<file path="config.mk">
export PLATFORM = asap7
export DESIGN_NAME = img_rsz_blk_sched_flat
export DESIGN_NICKNAME = d
export VERILOG_FILES = /design/src/rtl/img_rsz_blk_sched_if.sv /design/src/rtl/img_rsz_blk_sched.sv /design/src/flat_wrapper.sv
export SDC_FILE = /design/constraint.sdc
export NUM_CORES = 1
export LEC_CHECK = 0
export ABC_CLOCK_PERIOD_IN_PS = 420
export BUFFER_PORTS_ARGS = -buffer_cell BUFx2_ASAP7_75t_R
export CORE_UTILIZATION = 35
export CORNER = BC
export DETAILED_ROUTE_END_ITERATION = 16
export GPL_ROUTABILITY_DRIVEN = 0
export PLACE_DENSITY = 0.65
export SLEW_MARGIN = 20
export SYNTH_ARGS = -nofsm -noshare
export SYNTH_HDL_FRONTEND = slang
export SYNTH_SLANG_ARGS = --single-unit
</file>
<file path="constraint.sdc">
# times in ps, capacitances in fF
create_clock -name Clk -period 420 [get_ports Clk]
set_input_delay 42 -clock Clk [delete_from_list [all_inputs] [get_ports Clk]]
set_output_delay 42 -clock Clk [all_outputs]
set_load 1 [all_outputs]
</file>
<file path="src/rtl/img_rsz_blk_sched_if.sv">
// Resized-pixel stream between the block scheduler and the downstream consumer.
// A transfer happens on the rising Clk edge where RszPxlVld & RszPxlRdy are both 1;
// once RszPxlVld is raised, RszPxlData stays stable and RszPxlVld stays high until that edge.
interface img_rsz_blk_sched_if #(
  parameter int DATA_W = 8
) ();

  logic [DATA_W-1:0] RszPxlData;
  logic              RszPxlVld;
  logic              RszPxlRdy;

  modport master (
    output RszPxlData,
    output RszPxlVld,
    input  RszPxlRdy
  );

  modport slave (
    input  RszPxlData,
    input  RszPxlVld,
    output RszPxlRdy
  );

endinterface

</file>
<file path="src/rtl/img_rsz_blk_sched.sv">
// Block buffer sequencer: issues ready blocks to the compute engine in raster order,
// then forwards each executed block's resized pixel downstream and flushes it.
module img_rsz_blk_sched #(
  parameter int RSZ_IMG_WIDTH_SIZE  = 8,
  parameter int RSZ_IMG_HEIGHT_SIZE = 8,
  parameter int PXL_PRIM_COLOR_NUM  = 1,
  parameter int PXL_PRIM_COLOR_W    = 8
) (
  input  logic                                           Clk,
  input  logic                                           Reset,
  input  logic                                           SchedEn,
  input  logic [RSZ_IMG_WIDTH_SIZE-1:0]                  BlkIsEnough [RSZ_IMG_HEIGHT_SIZE],
  input  logic                                           CeReqRdy,
  output logic [RSZ_IMG_WIDTH_SIZE-1:0]                  CompBlkXMsk,
  output logic [RSZ_IMG_HEIGHT_SIZE-1:0]                 CompBlkYMsk,
  output logic                                           CompBlkEn,
  input  logic [RSZ_IMG_WIDTH_SIZE-1:0]                  BlkIsExec [RSZ_IMG_HEIGHT_SIZE],
  input  logic [PXL_PRIM_COLOR_NUM*PXL_PRIM_COLOR_W-1:0] SelRszPxlData,
  output logic [RSZ_IMG_WIDTH_SIZE-1:0]                  FlushBlkXMsk,
  output logic [RSZ_IMG_HEIGHT_SIZE-1:0]                 FlushBlkYMsk,
  output logic                                           FlushVld,
  img_rsz_blk_sched_if.master                            RszPxl,
  output logic                                           FrameDone,
  output logic                                           DbgFwdState
);

  localparam int U   = RSZ_IMG_WIDTH_SIZE;
  localparam int V   = RSZ_IMG_HEIGHT_SIZE;
  localparam int UW  = $clog2(U);
  localparam int VW  = $clog2(V);
  localparam int PW  = PXL_PRIM_COLOR_NUM * PXL_PRIM_COLOR_W;

  localparam logic [UW-1:0] U_LAST = UW'(U - 1);
  localparam logic [VW-1:0] V_LAST = VW'(V - 1);

  typedef enum logic {
    FWD_WAIT = 1'b0,
    FWD_SEND = 1'b1
  } fwd_state_e;

  // Issue pointer
  logic [UW-1:0] issueU;
  logic [VW-1:0] issueV;

  // Forward pointer and output registers
  logic [UW-1:0] fwdU;
  logic [VW-1:0] fwdV;
  fwd_state_e    fwdState;
  fwd_state_e    fwdStateNxt;
  logic          fwdLoad;
  logic          fwdHs;
  logic [PW-1:0] pxlData;
  logic          pxlVld;

  // Issue path: decoded straight off the registered pointer, so an issue costs no latency.
  assign CompBlkXMsk = U'(1) << issueU;
  assign CompBlkYMsk = V'(1) << issueV;
  assign CompBlkEn   = Reset & SchedEn & CeReqRdy & BlkIsEnough[issueV][issueU];

  always_ff @(posedge Clk or negedge Reset) begin
    if (!Reset) begin
      issueU <= '0;
      issueV <= '0;
    end else if (CompBlkEn) begin
      if (issueU == U_LAST) begin
        issueU <= '0;
        issueV <= (issueV == V_LAST) ? '0 : issueV + VW'(1);
      end else begin
        issueU <= issueU + UW'(1);
      end
    end
  end

  // Forward FSM: next-state and strobes
  always_comb begin
    fwdStateNxt = fwdState;
    fwdLoad     = 1'b0;
    fwdHs       = 1'b0;
    case (fwdState)
      FWD_WAIT: begin
        if (BlkIsExec[fwdV][fwdU]) begin
          fwdLoad     = 1'b1;
          fwdStateNxt = FWD_SEND;
        end
      end
      FWD_SEND: begin
        if (RszPxl.RszPxlRdy) begin
          fwdHs       = 1'b1;
          fwdStateNxt = FWD_WAIT;
        end
      end
      default: fwdStateNxt = FWD_WAIT;
    endcase
  end

  // Forward FSM: state, pointer and the registered pixel
  always_ff @(posedge Clk or negedge Reset) begin
    if (!Reset) begin
      fwdState <= FWD_WAIT;
      fwdU     <= '0;
      fwdV     <= '0;
      pxlData  <= '0;
      pxlVld   <= 1'b0;
    end else begin
      fwdState <= fwdStateNxt;
      if (fwdLoad) begin
        pxlData <= SelRszPxlData;
        pxlVld  <= 1'b1;
      end
      if (fwdHs) begin
        pxlVld <= 1'b0;
        if (fwdU == U_LAST) begin
          fwdU <= '0;
          fwdV <= (fwdV == V_LAST) ? '0 : fwdV + VW'(1);
        end else begin
          fwdU <= fwdU + UW'(1);
        end
      end
    end
  end

  // The flush masks still address the block being handed off during the handshake cycle.
  assign FlushBlkXMsk      = U'(1) << fwdU;
  assign FlushBlkYMsk      = V'(1) << fwdV;
  assign FlushVld          = fwdHs;
  assign FrameDone         = fwdHs & (fwdU == U_LAST) & (fwdV == V_LAST);
  assign RszPxl.RszPxlData = pxlData;
  assign RszPxl.RszPxlVld  = pxlVld;
  assign DbgFwdState       = fwdState;

endmodule

</file>
<file path="src/flat_wrapper.sv">
// flat-port wrapper written by rule: the top's interface ports become plain ports
module img_rsz_blk_sched_flat 
#(
  parameter int RSZ_IMG_WIDTH_SIZE  = 8,
  parameter int RSZ_IMG_HEIGHT_SIZE = 8,
  parameter int PXL_PRIM_COLOR_NUM  = 1,
  parameter int PXL_PRIM_COLOR_W    = 8
)
  (Clk, Reset, SchedEn, BlkIsEnough, CeReqRdy, CompBlkXMsk, CompBlkYMsk, CompBlkEn, BlkIsExec, SelRszPxlData, FlushBlkXMsk, FlushBlkYMsk, FlushVld, FrameDone, DbgFwdState, RszPxl_RszPxlData, RszPxl_RszPxlVld, RszPxl_RszPxlRdy);
  img_rsz_blk_sched_if #(.DATA_W((8))) RszPxl_i ();
  input  logic Clk;
  input  logic Reset;
  input  logic SchedEn;
  input  logic [RSZ_IMG_WIDTH_SIZE-1:0] BlkIsEnough[RSZ_IMG_HEIGHT_SIZE];
  input  logic CeReqRdy;
  output logic [RSZ_IMG_WIDTH_SIZE-1:0] CompBlkXMsk;
  output logic [RSZ_IMG_HEIGHT_SIZE-1:0] CompBlkYMsk;
  output logic CompBlkEn;
  input  logic [RSZ_IMG_WIDTH_SIZE-1:0] BlkIsExec[RSZ_IMG_HEIGHT_SIZE];
  input  logic [PXL_PRIM_COLOR_NUM*PXL_PRIM_COLOR_W-1:0] SelRszPxlData;
  output logic [RSZ_IMG_WIDTH_SIZE-1:0] FlushBlkXMsk;
  output logic [RSZ_IMG_HEIGHT_SIZE-1:0] FlushBlkYMsk;
  output logic FlushVld;
  output logic FrameDone;
  output logic DbgFwdState;
  output wire logic [$bits(RszPxl_i.RszPxlData)-1:0] RszPxl_RszPxlData;
  output wire logic [$bits(RszPxl_i.RszPxlVld)-1:0] RszPxl_RszPxlVld;
  input wire logic [$bits(RszPxl_i.RszPxlRdy)-1:0] RszPxl_RszPxlRdy;
  assign RszPxl_RszPxlData = RszPxl_i.RszPxlData;
  assign RszPxl_RszPxlVld = RszPxl_i.RszPxlVld;
  assign RszPxl_i.RszPxlRdy = RszPxl_RszPxlRdy;
  img_rsz_blk_sched #(.RSZ_IMG_WIDTH_SIZE(RSZ_IMG_WIDTH_SIZE), .RSZ_IMG_HEIGHT_SIZE(RSZ_IMG_HEIGHT_SIZE), .PXL_PRIM_COLOR_NUM(PXL_PRIM_COLOR_NUM), .PXL_PRIM_COLOR_W(PXL_PRIM_COLOR_W)) u_core (.Clk(Clk), .Reset(Reset), .SchedEn(SchedEn), .BlkIsEnough(BlkIsEnough), .CeReqRdy(CeReqRdy), .CompBlkXMsk(CompBlkXMsk), .CompBlkYMsk(CompBlkYMsk), .CompBlkEn(CompBlkEn), .BlkIsExec(BlkIsExec), .SelRszPxlData(SelRszPxlData), .FlushBlkXMsk(FlushBlkXMsk), .FlushBlkYMsk(FlushBlkYMsk), .FlushVld(FlushVld), .RszPxl(RszPxl_i), .FrameDone(FrameDone), .DbgFwdState(DbgFwdState));
endmodule
</file>
<file path="asap7_excerpts/config.mk">
# From asap7/config.mk (excerpt)
# A value set with ?= is a default, which the design's own settings replace.
export DONT_USE_CELLS          = *x1p*_ASAP7* *xp*_ASAP7*
export DONT_USE_CELLS          += SDF* ICG*
export IO_PLACER_H             ?= M4
export IO_PLACER_V             ?= M5
export PLACE_DENSITY ?= 0.60
export MIN_ROUTING_LAYER       ?= M2
export MIN_CLK_ROUTING_LAYER   ?= M4
export MAX_ROUTING_LAYER       ?= M7
</file>
<file path="asap7_excerpts/tech.lef">
# From asap7/lef/asap7_tech_1x_201209.lef (excerpt)
LAYER M1
  TYPE ROUTING ;
  DIRECTION VERTICAL ;
  PITCH 0.036 ;
  WIDTH 0.018 ;
END M1
LAYER M2
  TYPE ROUTING ;
  DIRECTION HORIZONTAL ;
  WIDTH 0.018 ;
  PITCH 0.045 0.036 ;
END M2
LAYER M3
  TYPE ROUTING ;
  DIRECTION VERTICAL ;
  PITCH 0.036 ;
  WIDTH 0.018 ;
END M3
LAYER M4
  TYPE ROUTING ;
  DIRECTION HORIZONTAL ;
  PITCH 0.048 ;
  WIDTH 0.024 ;
END M4
LAYER M5
  TYPE ROUTING ;
  DIRECTION VERTICAL ;
  PITCH 0.048 ;
  WIDTH 0.024 ;
END M5
LAYER M6
  TYPE ROUTING ;
  DIRECTION HORIZONTAL ;
  PITCH 0.064 ;
  WIDTH 0.032 ;
END M6
LAYER M7
  TYPE ROUTING ;
  DIRECTION VERTICAL ;
  PITCH 0.064 ;
  WIDTH 0.032 ;
  TYPE ROUTING ;
  DIRECTION VERTICAL ;
END M7
# From asap7/lef/asap7sc7p5t_28_R_1x_220121a.lef (excerpt)
SITE asap7sc7p5t
  CLASS CORE ;
  SIZE 0.054 BY 0.270 ;
END asap7sc7p5t
</file>
<file path="asap7_excerpts/setRC.tcl">
# From asap7/setRC.tcl (excerpt)
# Resistance in kohm and capacitance in fF, per um of wire. Final timing uses extracted values instead.
set_layer_rc -layer M2 -resistance 4.62311E-02 -capacitance 1.84542E-01
set_layer_rc -layer M3 -resistance 3.63251E-02 -capacitance 1.53955E-01
set_layer_rc -layer M4 -resistance 2.03083E-02 -capacitance 1.89434E-01
set_layer_rc -layer M5 -resistance 1.93005E-02 -capacitance 1.71593E-01
set_layer_rc -layer M6 -resistance 1.18619E-02 -capacitance 1.76146E-01
set_layer_rc -layer M7 -resistance 1.25311E-02 -capacitance 1.47030E-01
set_wire_rc -signal -resistance 3.23151E-02 -capacitance 1.73323E-01
set_wire_rc -clock -resistance 5.13971E-02 -capacitance 1.44549E-01
</file>
<file path="asap7_excerpts/cells.lib">
/* Parts of the Liberty data used for synthesis and timing (excerpt, values as in the source).
   Cells: for some kinds of gate, the type with the most total area after synthesis (run 1). It also
   covers part of the worst setup path after synthesis (run 1). Delay tables are given for some arcs
   of that path. Units and nominal conditions, the same in each file, are given once. Everything
   else is left out. */
/* asap7/lib/NLDM/asap7sc7p5t_AO_RVT_FF_nldm_211120.lib.gz */
library (asap7sc7p5t_AO_RVT_FF_nldm_211120) {
  delay_model : table_lookup;
  capacitive_load_unit (1,ff);
  leakage_power_unit : "1pW";
  time_unit : "1ps";
  voltage_unit : "1V";
  nom_temperature : 0;
  nom_voltage : 0.77;
  operating_conditions (PVT_0P77V_0C) {
    process : 1;
    temperature : 0;
    voltage : 0.77;
  }
  cell (AO21x1_ASAP7_75t_R) {
    area : 0.08748;
    leakage_power () {
      value : 82.0151;
    }
    pin (Y) {
      direction : output;
      function : "(A1 * A2) + (B)";
      max_capacitance : 46.08;
    }
    pin (A1) {
      direction : input;
      capacitance : 0.620008;
    }
    pin (A2) {
      direction : input;
      capacitance : 0.634173;
    }
    pin (B) {
      direction : input;
      capacitance : 0.634463;
    }
  }
}
/* asap7/lib/NLDM/asap7sc7p5t_INVBUF_RVT_FF_nldm_220122.lib.gz */
library (asap7sc7p5t_INVBUF_RVT_FF_nldm_211120) {
  lu_table_template (delay_template_7x7_x1) {
    variable_1 : input_net_transition;
    variable_2 : total_output_net_capacitance;
  }
  cell (BUFx2_ASAP7_75t_R) {
    area : 0.0729;
    leakage_power () {
      value : 86.9786;
    }
    pin (Y) {
      direction : output;
      function : "A";
      max_capacitance : 92.16;
    }
    pin (A) {
      direction : input;
      capacitance : 0.577042;
    }
  }
  cell (BUFx3_ASAP7_75t_R) {
    area : 0.08748;
    pin (Y) {
      direction : output;
      function : "A";
      max_capacitance : 92.16;
      timing () {
        related_pin : "A";
        timing_sense : positive_unate;
        timing_type : combinational;
        cell_fall (delay_template_7x7_x1) {
          index_1 ("5, 10, 20, 40, 80, 160, 320");
          index_2 ("1.44, 2.88, 5.76, 11.52, 23.04, 46.08, 92.16");
          values ( \
            "12.1753, 13.7857, 16.5021, 21.2998, 30.376, 48.2728, 83.9723", \
            "13.7892, 15.4008, 18.1104, 22.91, 31.9999, 49.9048, 85.5989", \
            "16.8735, 18.4813, 21.196, 26.0084, 35.091, 52.977, 88.6855", \
            "21.4569, 23.1935, 26.0286, 30.9357, 40.0614, 57.9568, 93.6266", \
            "27.9178, 29.7985, 32.795, 37.8172, 47.0131, 64.9496, 100.498", \
            "36.7644, 38.8452, 42.1467, 47.4446, 56.6964, 74.5096, 110.114", \
            "49.6091, 51.953, 55.6697, 61.3955, 71.0156, 88.8578, 124.479" \
          );
        }
      }
    }
    pin (A) {
      direction : input;
      capacitance : 0.693513;
    }
  }
}
/* asap7/lib/NLDM/asap7sc7p5t_SIMPLE_RVT_FF_nldm_211120.lib.gz */
library (asap7sc7p5t_SIMPLE_RVT_FF_nldm_250407) {
  cell (AND3x1_ASAP7_75t_R) {
    area : 0.08748;
    cell_leakage_power : 64.4823;
    leakage_power () {
      value : 64.4823;
    }
    pin (Y) {
      direction : output;
      function : "(A * B * C)";
      max_capacitance : 46.08;
    }
    pin (A) {
      direction : input;
      capacitance : 0.653322;
    }
    pin (B) {
      direction : input;
      capacitance : 0.612447;
    }
    pin (C) {
      direction : input;
      capacitance : 0.645417;
    }
  }
  cell (XNOR2x2_ASAP7_75t_R) {
    area : 0.16038;
    cell_leakage_power : 154.365;
    leakage_power () {
      value : 154.365;
    }
    pin (Y) {
      direction : output;
      function : "(A * B) + (!A * !B)";
      max_capacitance : 92.16;
    }
    pin (A) {
      direction : input;
      capacitance : 1.08224;
    }
    pin (B) {
      direction : input;
      capacitance : 1.01434;
    }
  }
}
/* asap7/lib/NLDM/asap7sc7p5t_SEQ_RVT_FF_nldm_220123.lib */
library (asap7sc7p5t_SEQ_RVT_FF_nldm_220123) {
  lu_table_template (delay_template_7x7) {
    variable_1 : input_net_transition;
    variable_2 : total_output_net_capacitance;
  }
  cell (DFFASRHQNx1_ASAP7_75t_R) {
    area : 0.37908;
    leakage_power () {
      value : 190.671;
    }
    pin (QN) {
      direction : output;
      function : "IQN";
      max_capacitance : 46.08;
      timing () {
        related_pin : "CLK";
        timing_sense : non_unate;
        timing_type : rising_edge;
        cell_fall (delay_template_7x7) {
          index_1 ("5, 10, 20, 40, 80, 160, 320");
          index_2 ("0.72, 1.44, 2.88, 5.76, 11.52, 23.04, 46.08");
          values ( \
            "36.5224, 40.4407, 46.7566, 56.3899, 71.9257, 99.6584, 153.253", \
            "38.0546, 41.9779, 48.2945, 57.9249, 73.4601, 101.169, 154.744", \
            "40.8568, 44.7739, 51.0991, 60.73, 76.2625, 103.966, 157.508", \
            "45.0069, 48.9207, 55.2367, 64.8754, 80.4174, 108.155, 161.747", \
            "50.5199, 54.4289, 60.7485, 70.3828, 85.9414, 113.695, 167.257", \
            "57.7569, 61.6462, 67.9493, 77.5765, 93.1119, 120.851, 174.49", \
            "66.8251, 70.6945, 76.9778, 86.5942, 102.135, 129.85, 183.41" \
          );
        }
      }
    }
    pin (CLK) {
      direction : input;
      capacitance : 0.503152;
    }
    pin (D) {
      direction : input;
      capacitance : 0.623429;
    }
    pin (RESETN) {
      direction : input;
      capacitance : 0.802909;
    }
    pin (SETN) {
      direction : input;
      capacitance : 1.16446;
    }
    ff (IQN,IQNN) {
      clear : "!SETN";
      clocked_on : "CLK";
      next_state : "!D";
      preset : "!RESETN";
    }
  }
}
</file>
The excerpt's cells in the synthesized netlist (run 1)
cells by type
  library cell                   number  area (um2)
  DFFASRHQNx1                    22      8.340
  AND3x1                         52      4.549
  AO21x1                         39      3.412
  BUFx2                          21      1.531
  XNOR2x2                        9       1.443
  BUFx3                          7       0.612
  types not in the excerpt (33)  217     23.474
  total                          367     43.361

Worst setup path after synthesis (run 1), arc by arc
OpenSTA, ideal clock, no wires.

launch
  path type = register to output
  clock arrival at the launching flip-flop = 0.0 ps

arc by arc
  library cell  timing arc  transitions  input slew (ps)  fanout  load capacitance (fF)  arc delay (ps)
  DFFASRHQNx1   CLK->QN     rise->fall   0.0              7       5.42                   53.7
  BUFx3         A->Y        fall->fall   38.8             10      5.62                   25.6
  AND2x2        A->Y        fall->fall   13.6             1       0.63                   16.4
  AO21x1        B->Y        fall->fall   5.4              1       0.51                   14.5
  AO32x1        A3->Y       fall->fall   6.5              1       0.61                   21.8
  OA22x2        B2->Y       fall->fall   8.3              1       0.52                   18.1
  OR5x2         C->Y        fall->fall   6.4              6       4.63                   44.3
  AND5x2        E->Y        fall->fall   22.7             2       2.70                   28.7

end of the path
  arrival = 223.1 ps
  data required time = 378.0 ps
  path slack = 154.9 ps

==> flow_metrics.tcl, run 1 <==
set metrics [dict create \
    syn_to_final_growth_pct 34.7 \
    fin_area_um2 58.4 \
    cts_buffers 3 \
    cts.sink_count 22 \
    crit_path_end_kind "primary output" \
    syn_area_per_cell_um2 0.118 \
    wl_m3_um 602 \
    routedWlPerCell_um 2.07 \
    clock_skew_ps 1.65 \
    wl_mm 1.30 \
    grt_pass1_vias 4406 \
    max_stage_delay_ps 75 \
    setup_violations 0 \
    pin_count 186 \
    start_util 0.363 \
    first_pass_iters 4 \
    core_area_um2 120 \
    slew_violations 0 \
    final_util 0.489 \
    max-vdd-ir-drop_mv 9.51 \
    wl_m4_um 156 \
    startpoint_type "flop" \
    die-width_um 13.1 \
    seq_area_frac_synth 0.192 \
    cts_resized 0 \
    dp.cells 627 \
    slew_headroom 0.648 \
    clk_pin_slew_worst_paths_ps 18 \
    setup-tns-final_ps 0 \
    netlist_instances 367 \
    multi_input_area_um2 30.9 \
    synth_seq_cells 22 \
    htree_levels 1 \
    synth_ff_type "DFFASRHQNx1" \
    clk-insertion-delay-late_ps 39 \
    fmax_ghz 2.71 \
    critical_path_buf_inv_count 2 \
    grt_start_max_net_pins 26 \
    fill_cells 681 \
    fin_nets 693 \
    crit_type "flop to primary output" \
    final.period_utilization 0.879 \
    synth_area_um2 43.4 \
    rsz0062_at_grt "false" \
    cp_slowest_cell "DFFASRHQNx1" \
    synth_warnings 1 \
    status "complete, no violations" \
    overflow 0 \
    synth_cell_type_count 39 \
    r2r_setup_slack_ps 91 \
    cts_tree "done" \
    instances_no_fill 631 \
    setup_ws_ps 50.6 \
    leakage_nw 33.5 \
    dieArea_um2 172 \
    cp_num_cells 8 \
    drive_gt1_frac 0.577 \
    r2r_start "u_core.fwdV[1]$_DFFE_PN0P_" \
    initialDrtViolationCount 94 \
    maxCapViolCount 0 \
    m2Wirelength_um 442 \
    num_rows 40 \
    hpwl_mm 1.09 \
    required_ps 378 \
    critPathCapture "CompBlkEn" \
    viasPerCell 6.85 \
    hold_path_class "input port to async pin" \
    cts_root_buf "BUFx4" \
    grt_use_total 0.0880 \
    period_needed_ps 369 \
    cp_top_family "simple AND/OR/NAND/NOR gates" \
    dpl_worst_slack_ps 95.5 \
    startpoint "u_core.issueV[1]$_DFFE_PN0P_" \
    tightest_slew_ps 113 \
    critPathArrivalTime_ps 327 \
    antenna_left 0 \
    num_vias 4322 \
    die_h_um 13.1 \
    drc 0 \
    seq_area_um2 8.34 \
    cts_setup_buffers 0 \
    io_buffers 185 \
    grt_pass1_wl_mm 2.03 \
    cp_cell_sequence "BUFx3 > AND2x2 > AO21x1 > AO32x1 > OA21x2 > OR5x2 > AND5x2 > BUFx2" \
    hold_viol 0 \
    place_area_um2 57.9 \
    crit_fanout 20 \
    powerDensity_mw_per_mm2 20600 \
    antenna_cells 0 \
    clockBufferDepth 2 \
    cts_hold_buffers 0 \
    worst_r2r_path_depth 7 \
    synth-async-reset-ratio 1.00 \
    reg2reg_to "u_core.RszPxl.RszPxlData[4]$_DFFE_PN0P_" \
]
[worst min-delay path by stage]
stage	slack (ps)	end	cells past startpoint
floorplan	25	u_core.DbgFwdState$_DFF_PN0_	0
global placement	54	u_core.issueV[0]$_DFFE_PN0P_	1
detailed placement	54	u_core.RszPxl.RszPxlVld$_DFFE_PN0P_	2
CTS	12	u_core.RszPxl.RszPxlData[4]$_DFFE_PN0P_	2
global route	11	u_core.RszPxl.RszPxlData[4]$_DFFE_PN0P_	2
finish	10	u_core.RszPxl.RszPxlData[4]$_DFFE_PN0P_	1
[per-layer routing]
metal / track usage / share of wire / up-vias
M1: - / - / 1678
M5: 0.0426 / 0.078 / 0
M7: 0 / 0 / -
M4: 0.0418 / 0.12 / 118
M3: 0.172 / 0.46 / 341
M6: 0 / 0 / 0
M2: 0.175 / 0.34 / 2185
[stage by stage]
stage                     power [mW]  hold slack (ps)
final                           1.20             10.3
after global routing            1.25             10.8
after CTS                       1.21             11.9
after detailed placement        1.16             53.7
after global placement          1.15             54.2
after floorplan                 1.02             25.1
[cells by family after synthesis]
family          share of synthesized area
compound gates                      0.344
xor+xnor                           0.0373
buf+inv                            0.0935
flops                               0.192
other cells                       0.00101
simple gates                        0.332
[sequential cells by signal, indices dropped and copies added, names as in the netlist]
signal and cells:
u_core.RszPxl.RszPxlData 8, u_core.fwdU 3, u_core.fwdV 3, u_core.issueU 3, u_core.issueV 3, u_core.DbgFwdState 1, u_core.RszPxl.RszPxlVld 1
[Yosys cell counts, types with 6 or more instances]
| master | n | share of area |
|---|---|---|
| OA211x2 | 12 | 0.032 |
| AO31x2 | 13 | 0.070 |
| AO221x1 | 18 | 0.061 |
| AO32x1 | 6 | 0.016 |
| OR3x1 | 6 | 0.012 |
| BUFx2 | 21 | 0.035 |
| XNOR2x2 | 9 | 0.033 |
| AND3x1 | 52 | 0.10 |
| NOR2x1 | 13 | 0.026 |
| AO21x1 | 39 | 0.079 |
| OA21x2 | 13 | 0.031 |
| BUFx3 | 7 | 0.014 |
| OR2x2 | 12 | 0.024 |
| NAND2x1 | 6 | 0.012 |
| INVx1 | 28 | 0.028 |
| AND2x2 | 51 | 0.10 |
| OR4x1 | 6 | 0.014 |
| DFFASRHQNx1 | 22 | 0.19 |
[where the power goes]
group	internal (mW)	leakage (nW)	switching, mW
combinational	0.487	30.5	0.437
clock	0.0279	0.381	0.0241
sequential	0.147	2.65	0.0817
total	0.662	33.5	0.543
[cells in the final DEF (no fill, tap or decap), types with 2 or more instances in the layout]
cell type / netlist / routed
BUFx2: 21 / 185
AND3x1: 52 / 52
OR3x1: 6 / 6
AO31x2: 13 / 13
OA211x2: 12 / 12
NOR2x1: 13 / 13
AND2x2: 51 / 51
NAND2x1: 6 / 6
AO222x2: 2 / 2
OR2x2: 12 / 12
AO21x1: 39 / 39
AOI21x1: 2 / 2
AO32x1: 6 / 6
TIEHIx1: 1 / 22
DFFASRHQNx1: 22 / 22
INVx1: 28 / 28
AOI221x1: 4 / 4
BUFx3: 7 / 6
AND4x1: 5 / 5
XNOR2x2: 9 / 9
AOI211x1: 2 / 2
OR4x1: 6 / 6
AO221x1: 18 / 18
BUFx4: 0 / 3
OA21x2: 13 / 13
[cell type report]
cell class / instances / area share
tap: 80 / 0.0399
inverter: 30 / 0.0232
timing repair buffer: 191 / 0.240
sequential: 22 / 0.143
clock buffer: 4 / 0.00824
tie: 22 / 0.0165
multi-input combinational: 282 / 0.529
Power figures use the tool's default switching activity.
==> inputs of run 2 (changes only) <==
--- a/config.mk
+++ b/config.mk
@@ -7,11 +7,14 @@
 export LEC_CHECK = 0
 export ABC_CLOCK_PERIOD_IN_PS = 420
 export BUFFER_PORTS_ARGS = -buffer_cell BUFx2_ASAP7_75t_R
-export CORE_UTILIZATION = 35
+export CELL_PAD_IN_SITES_DETAIL_PLACEMENT = 1
+export CELL_PAD_IN_SITES_GLOBAL_PLACEMENT = 2
+export CORE_ASPECT_RATIO = 1.2
+export CORE_UTILIZATION = 29
 export CORNER = BC
 export DETAILED_ROUTE_END_ITERATION = 16
 export GPL_ROUTABILITY_DRIVEN = 0
-export PLACE_DENSITY = 0.65
+export PLACE_DENSITY_LB_ADDON = 0.1
 export SLEW_MARGIN = 20
 export SYNTH_ARGS = -nofsm -noshare
 export SYNTH_HDL_FRONTEND = slang
==> flow_metrics.tcl, run 2 (synthesis results as in run 1) <==
set metrics [dict create \
    start_util 0.295 \
    viasPerCell 6.59 \
    largest_reg_flops 8 \
    required_ps 378 \
    htree_levels 1 \
    final_common_cell "BUFx2" \
    powerDensity_mw_per_mm2 20500 \
    clk_pin_slew_worst_paths_ps 22 \
    crit_type "flop to primary output" \
    num_vias 4265 \
    r2r_setup_slack_ps 101 \
    clockBufferDepth 2 \
    setup-tns-final_ps 0 \
    hold_viol 0 \
    cts.sink_count 22 \
    io_buffers 185 \
    layout_common_cells "BUFx2, AND3x1, AND2x2" \
    tightest_slew_ps 111 \
    seq_area_um2 8.34 \
    cp_top_family "simple AND/OR/NAND/NOR gates" \
    antenna_cells 0 \
    hold_path_class "input port to async pin" \
    fill_cells 1031 \
    multi_input_area_um2 30.9 \
    cts_root_buf "BUFx4" \
    cp_slowest_cell "OR5x2" \
    cts_tree "done" \
    routedWlPerCell_um 2.29 \
    status "complete, no violations" \
    first_pass_iters 4 \
    num_rows 49 \
    wl_mm 1.48 \
    max-vdd-ir-drop_mv 6.32 \
    antenna_left 0 \
    cts_resized 0 \
    max_stage_delay_ps 47 \
    cts_setup_buffers 0 \
    cts_hold_buffers 0 \
    crit_fanout 34 \
    grt_pass1_vias 4439 \
    grt_start_max_net_pins 36 \
    critical_path_buf_inv_count 3 \
    slew_violations 0 \
    crit_path_end_kind "primary output" \
    drc 0 \
    total_power_mw 1.20 \
    die-width_um 13.2 \
    overflow 0 \
    cts_buffers 3 \
    final.period_utilization 0.865 \
    startpoint_type "flop" \
    drive_gt1_frac 0.576 \
    clock_skew_ps 3.89 \
    slew_headroom 0.652 \
    dieArea_um2 203 \
    final_util 0.399 \
    period_needed_ps 363 \
    core_area_um2 147 \
    grt_use_total 0.0860 \
    cp_cell_sequence "BUFx3 > INVx2 > OA211x2 > OR4x1 > OA21x2 > OR5x2 > AND5x2 > BUFx2" \
    grt_pass1_wl_mm 2.27 \
    setup_violations 0 \
    syn_to_final_growth_pct 35.4 \
    worst_r2r_path_depth 8 \
    fin_nets 691 \
    leakage_nw 33.3 \
    die_h_um 15.4 \
    critPathArrivalTime_ps 321 \
    rsz0062_at_grt "false" \
    fmax_ghz 2.75 \
    r2r_start "u_core.fwdV[0]$_DFFE_PN0P_" \
    clk-insertion-delay-late_ps 42 \
    initialDrtViolationCount 111 \
    maxCapViolCount 0 \
    pin_count 186 \
    reg2reg_to "u_core.RszPxl.RszPxlData[7]$_DFFE_PN0P_" \
    hpwl_mm 1.24 \
]
run 2: cell types whose count changed in the layout (fill, tap and decap cells not counted):
cell and delta:
INVx3 +1, BUFx8 -1, BUFx6f +1, BUFx3 -3
run 2: worst max path at each step:
stage,start,endpoint,slack [ps],cells after the start
after floorplan,u_core.issueV[1]$_DFFE_PN0P_,CompBlkEn,155,7
after global placement,u_core.issueV[0]$_DFFE_PN0P_,CompBlkEn,105,8
after detailed placement,u_core.fwdV[0]$_DFFE_PN0P_,u_core.RszPxl.RszPxlData[4]$_DFFE_PN0P_,102,8
after CTS,u_core.issueV[1]$_DFFE_PN0P_,CompBlkEn,57,8
after global routing,u_core.issueV[1]$_DFFE_PN0P_,CompBlkEn,44,8
final,u_core.issueV[1]$_DFFE_PN0P_,CompBlkEn,57,8
run 2: report_power, final:
group	leakage (nW)	internal, mW	switching, mW
Combinational	30.4	0.485	0.444
Clock	0.277	0.0185	0.0268
Sequential	2.65	0.147	0.0821
run 2: worst register-to-register path, delay by kind of cell, from the launching register on:
kind | cells | stage delay [ps]
buf+inv | 2 | 83
simple gates | 3 | 102
flops | 1 | 41
compound gates | 3 | 82
run 2: layer usage:
| layer | track usage | routed length [um] | part of all wire |
|---|---|---|---|
| M2 | 0.163 | 519 | 0.35 |
| M5 | 0.0359 | 101 | 0.068 |
| M4 | 0.0340 | 132 | 0.089 |
| M7 | 0 | 0 | 0 |
| M6 | 0 | 0 | 0 |
| M3 | 0.185 | 729 | 0.49 |
run 2: final cells by class:
type | instances | area share
Sequential cell | 22 | 0.142
Multi-Input combinational cell | 282 | 0.527
Timing Repair Buffer | 189 | 0.237
Clock buffer | 3 | 0.00521
Tie cell | 22 | 0.0164
Tap cell | 98 | 0.0487
Inverter | 30 | 0.0231
Clock inverter | 1 | 0.00124
run 2: metrics by stage:
step	hold slack (ps)	std cells	instance area [um2]	setup WS, ps
2_1_floorplan	25.1	388	44.3	155
3_3_place_gp	53.9	643	58.3	105
3_5_place_dp	54.5	643	58.3	102
4_1_cts	10.3	647	58.7	57.5
5_1_grt	7.44	647	58.7	44.4
6_report	6.04	647	58.7	56.7
==> inputs of run 3 (changes only) <==
--- a/config.mk
+++ b/config.mk
@@ -5,12 +5,12 @@
 export SDC_FILE = /design/constraint.sdc
 export NUM_CORES = 1
 export LEC_CHECK = 0
-export ABC_CLOCK_PERIOD_IN_PS = 420
+export ABC_CLOCK_PERIOD_IN_PS = 310
 export BUFFER_PORTS_ARGS = -buffer_cell BUFx2_ASAP7_75t_R
-export CELL_PAD_IN_SITES_DETAIL_PLACEMENT = 1
+export CELL_PAD_IN_SITES_DETAIL_PLACEMENT = 2
 export CELL_PAD_IN_SITES_GLOBAL_PLACEMENT = 2
 export CORE_ASPECT_RATIO = 1.2
-export CORE_UTILIZATION = 29
+export CORE_UTILIZATION = 24
 export CORNER = BC
 export DETAILED_ROUTE_END_ITERATION = 16
 export GPL_ROUTABILITY_DRIVEN = 0
==> constraint.sdc (replaced) <==
# times in ps, capacitances in fF
create_clock -name Clk -period 310 [get_ports Clk]
set_input_delay 31 -clock Clk [delete_from_list [all_inputs] [get_ports Clk]]
set_output_delay 31 -clock Clk [all_outputs]
set_load 1 [all_outputs]
==> flow_metrics.tcl, run 3 (synthesis results as in run 1) <==
set metrics [dict create \
    drc 0 \
    hpwl_mm 1.31 \
    clk_pin_slew_worst_paths_ps 18 \
    drive_gt1_frac 0.594 \
    rsz0062_at_grt "true" \
    syn_to_final_growth_pct 42.8 \
    largest_reg_flops 8 \
    grt_pass1_vias 4721 \
    fin_area_um2 61.9 \
    leakage_nw 35.9 \
    final_util 0.348 \
    viasPerCell 6.43 \
    maxCapViolCount 0 \
    crit_fanout 12 \
    total_power_mw 1.77 \
    wl_mm 1.62 \
    clockBufferDepth 2 \
    cts_root_buf "BUFx4" \
    grt_pass1_wl_mm 2.48 \
    cts_tree "done" \
    setup_violations 0 \
    htree_levels 1 \
    startpoint_type "flop" \
    num_rows 54 \
    critPathArrivalTime_ps 279 \
    period_needed_ps 310 \
    final.period_utilization 1.00 \
    clk-insertion-delay-late_ps 39 \
    m2Wirelength_um 579 \
    dieArea_um2 239 \
    wl_m3_um 774 \
    status "complete, no violations" \
    layout_common_cells "BUFx2, AND3x1, AND2x2" \
    io_buffers 185 \
    core_area_um2 178 \
    first_pass_iters 4 \
    slew_headroom 0.722 \
    seq_area_um2 8.34 \
    tightest_slew_ps 89.0 \
    required_ps 279 \
    clock_skew_ps 1.98 \
    fill_cells 1179 \
    num_vias 4382 \
    pin_count 186 \
    place_area_um2 59.7 \
    cts.sink_count 22 \
    die-width_um 14.3 \
    crit_type "flop to primary output" \
    wl_m4_um 149 \
    slew_violations 0 \
    multi_input_area_um2 31.1 \
    fin_nets 717 \
    grt_use_total 0.0807 \
    grt_start_max_net_pins 26 \
    fmax_ghz 3.23 \
    antenna_cells 0 \
    final_common_cell "BUFx2" \
    cts_buffers 3 \
    powerDensity_mw_per_mm2 28600 \
    die_h_um 16.7 \
    overflow 0 \
    crit_path_end_kind "primary output" \
    max-vdd-ir-drop_mv 3.70 \
    start_util 0.244 \
    setup-tns-final_ps 0 \
    hold_path_class "input port to flop" \
    antenna_left 0 \
    hold_viol 0 \
    initialDrtViolationCount 99 \
    routedWlPerCell_um 2.37 \
]
run 3: critical path: stages (launching register included):
cell and delay, ps:
DFFASRHQNx1 50, BUFx10 22, BUFx12f 14, INVx8 8, OA211x2 23, OR4x1 25, OA21x2 13, OR5x2 40
AND5x2 25, BUFx3 13
run 3: cell type report:
cell class                 instances  share of cell area
multi-input combinational        283               0.502
timing repair buffer             213               0.267
sequential                        22               0.135
tap                              108              0.0509
inverter                          30              0.0233
tie                               22              0.0155
clock buffer                       3             0.00495
timing repair inverter             1             0.00141
run 3: per-layer routing:
metal | up-vias | part of all wire | global-route usage
M5 | 0 | 0.072 | 0.0362
M4 | 92 | 0.092 | 0.0323
M6 | 0 | 0 | 0
M1 | 1726 | - | -
M7 | - | 0 | 0
M3 | 275 | 0.48 | 0.168
M2 | 2289 | 0.36 | 0.157
run 3: metrics by stage:
stage                     instances  hold WS (ps)  setup WS (ps)
after floorplan                 388          14.1           55.9
after global placement          665          44.8           20.3
after detailed placement        665          44.9           18.2
after CTS                       680         0.879          0.991
after global routing            682         0.328          -8.50
final                           682          1.29         0.0955
run 3: worst paths after layout:
kind,slack [ps],cells past startpoint,end,from
worst max register to register,36,9,u_core.RszPxl.RszPxlData[7]$_DFFE_PN0P_,u_core.fwdV[1]$_DFFE_PN0P_
worst min-delay path,1,2,u_core.RszPxl.RszPxlData[6]$_DFFE_PN0P_,SelRszPxlData[6]
max in group asynchronous,278,2,u_core.DbgFwdState$_DFF_PN0_,Reset
worst min register to register,55,2,u_core.RszPxl.RszPxlVld$_DFFE_PN0P_,u_core.RszPxl.RszPxlVld$_DFFE_PN0P_
worst max-delay path,0.1,9,CompBlkEn,u_core.issueV[1]$_DFFE_PN0P_
min in group asynchronous,10,2,u_core.RszPxl.RszPxlData[6]$_DFFE_PN0P_,Reset
run 3: power breakdown:
part | total (mW) | switching, mW | internal, mW
clock | 0.0554 | 0.0319 | 0.0235
sequential | 0.258 | 0.0594 | 0.199
combinational | 1.45 | 0.700 | 0.754
total | 1.77 | 0.791 | 0.977
run 3: what timing repair did:
action	CTS	global route
endpoints found under the setup margin	1	1
cloned	4	0
pin swaps	3	0
hold buffers	0	1
gates resized for setup	15	0
setup buffers	8	1
endpoints found under the hold margin	0	2
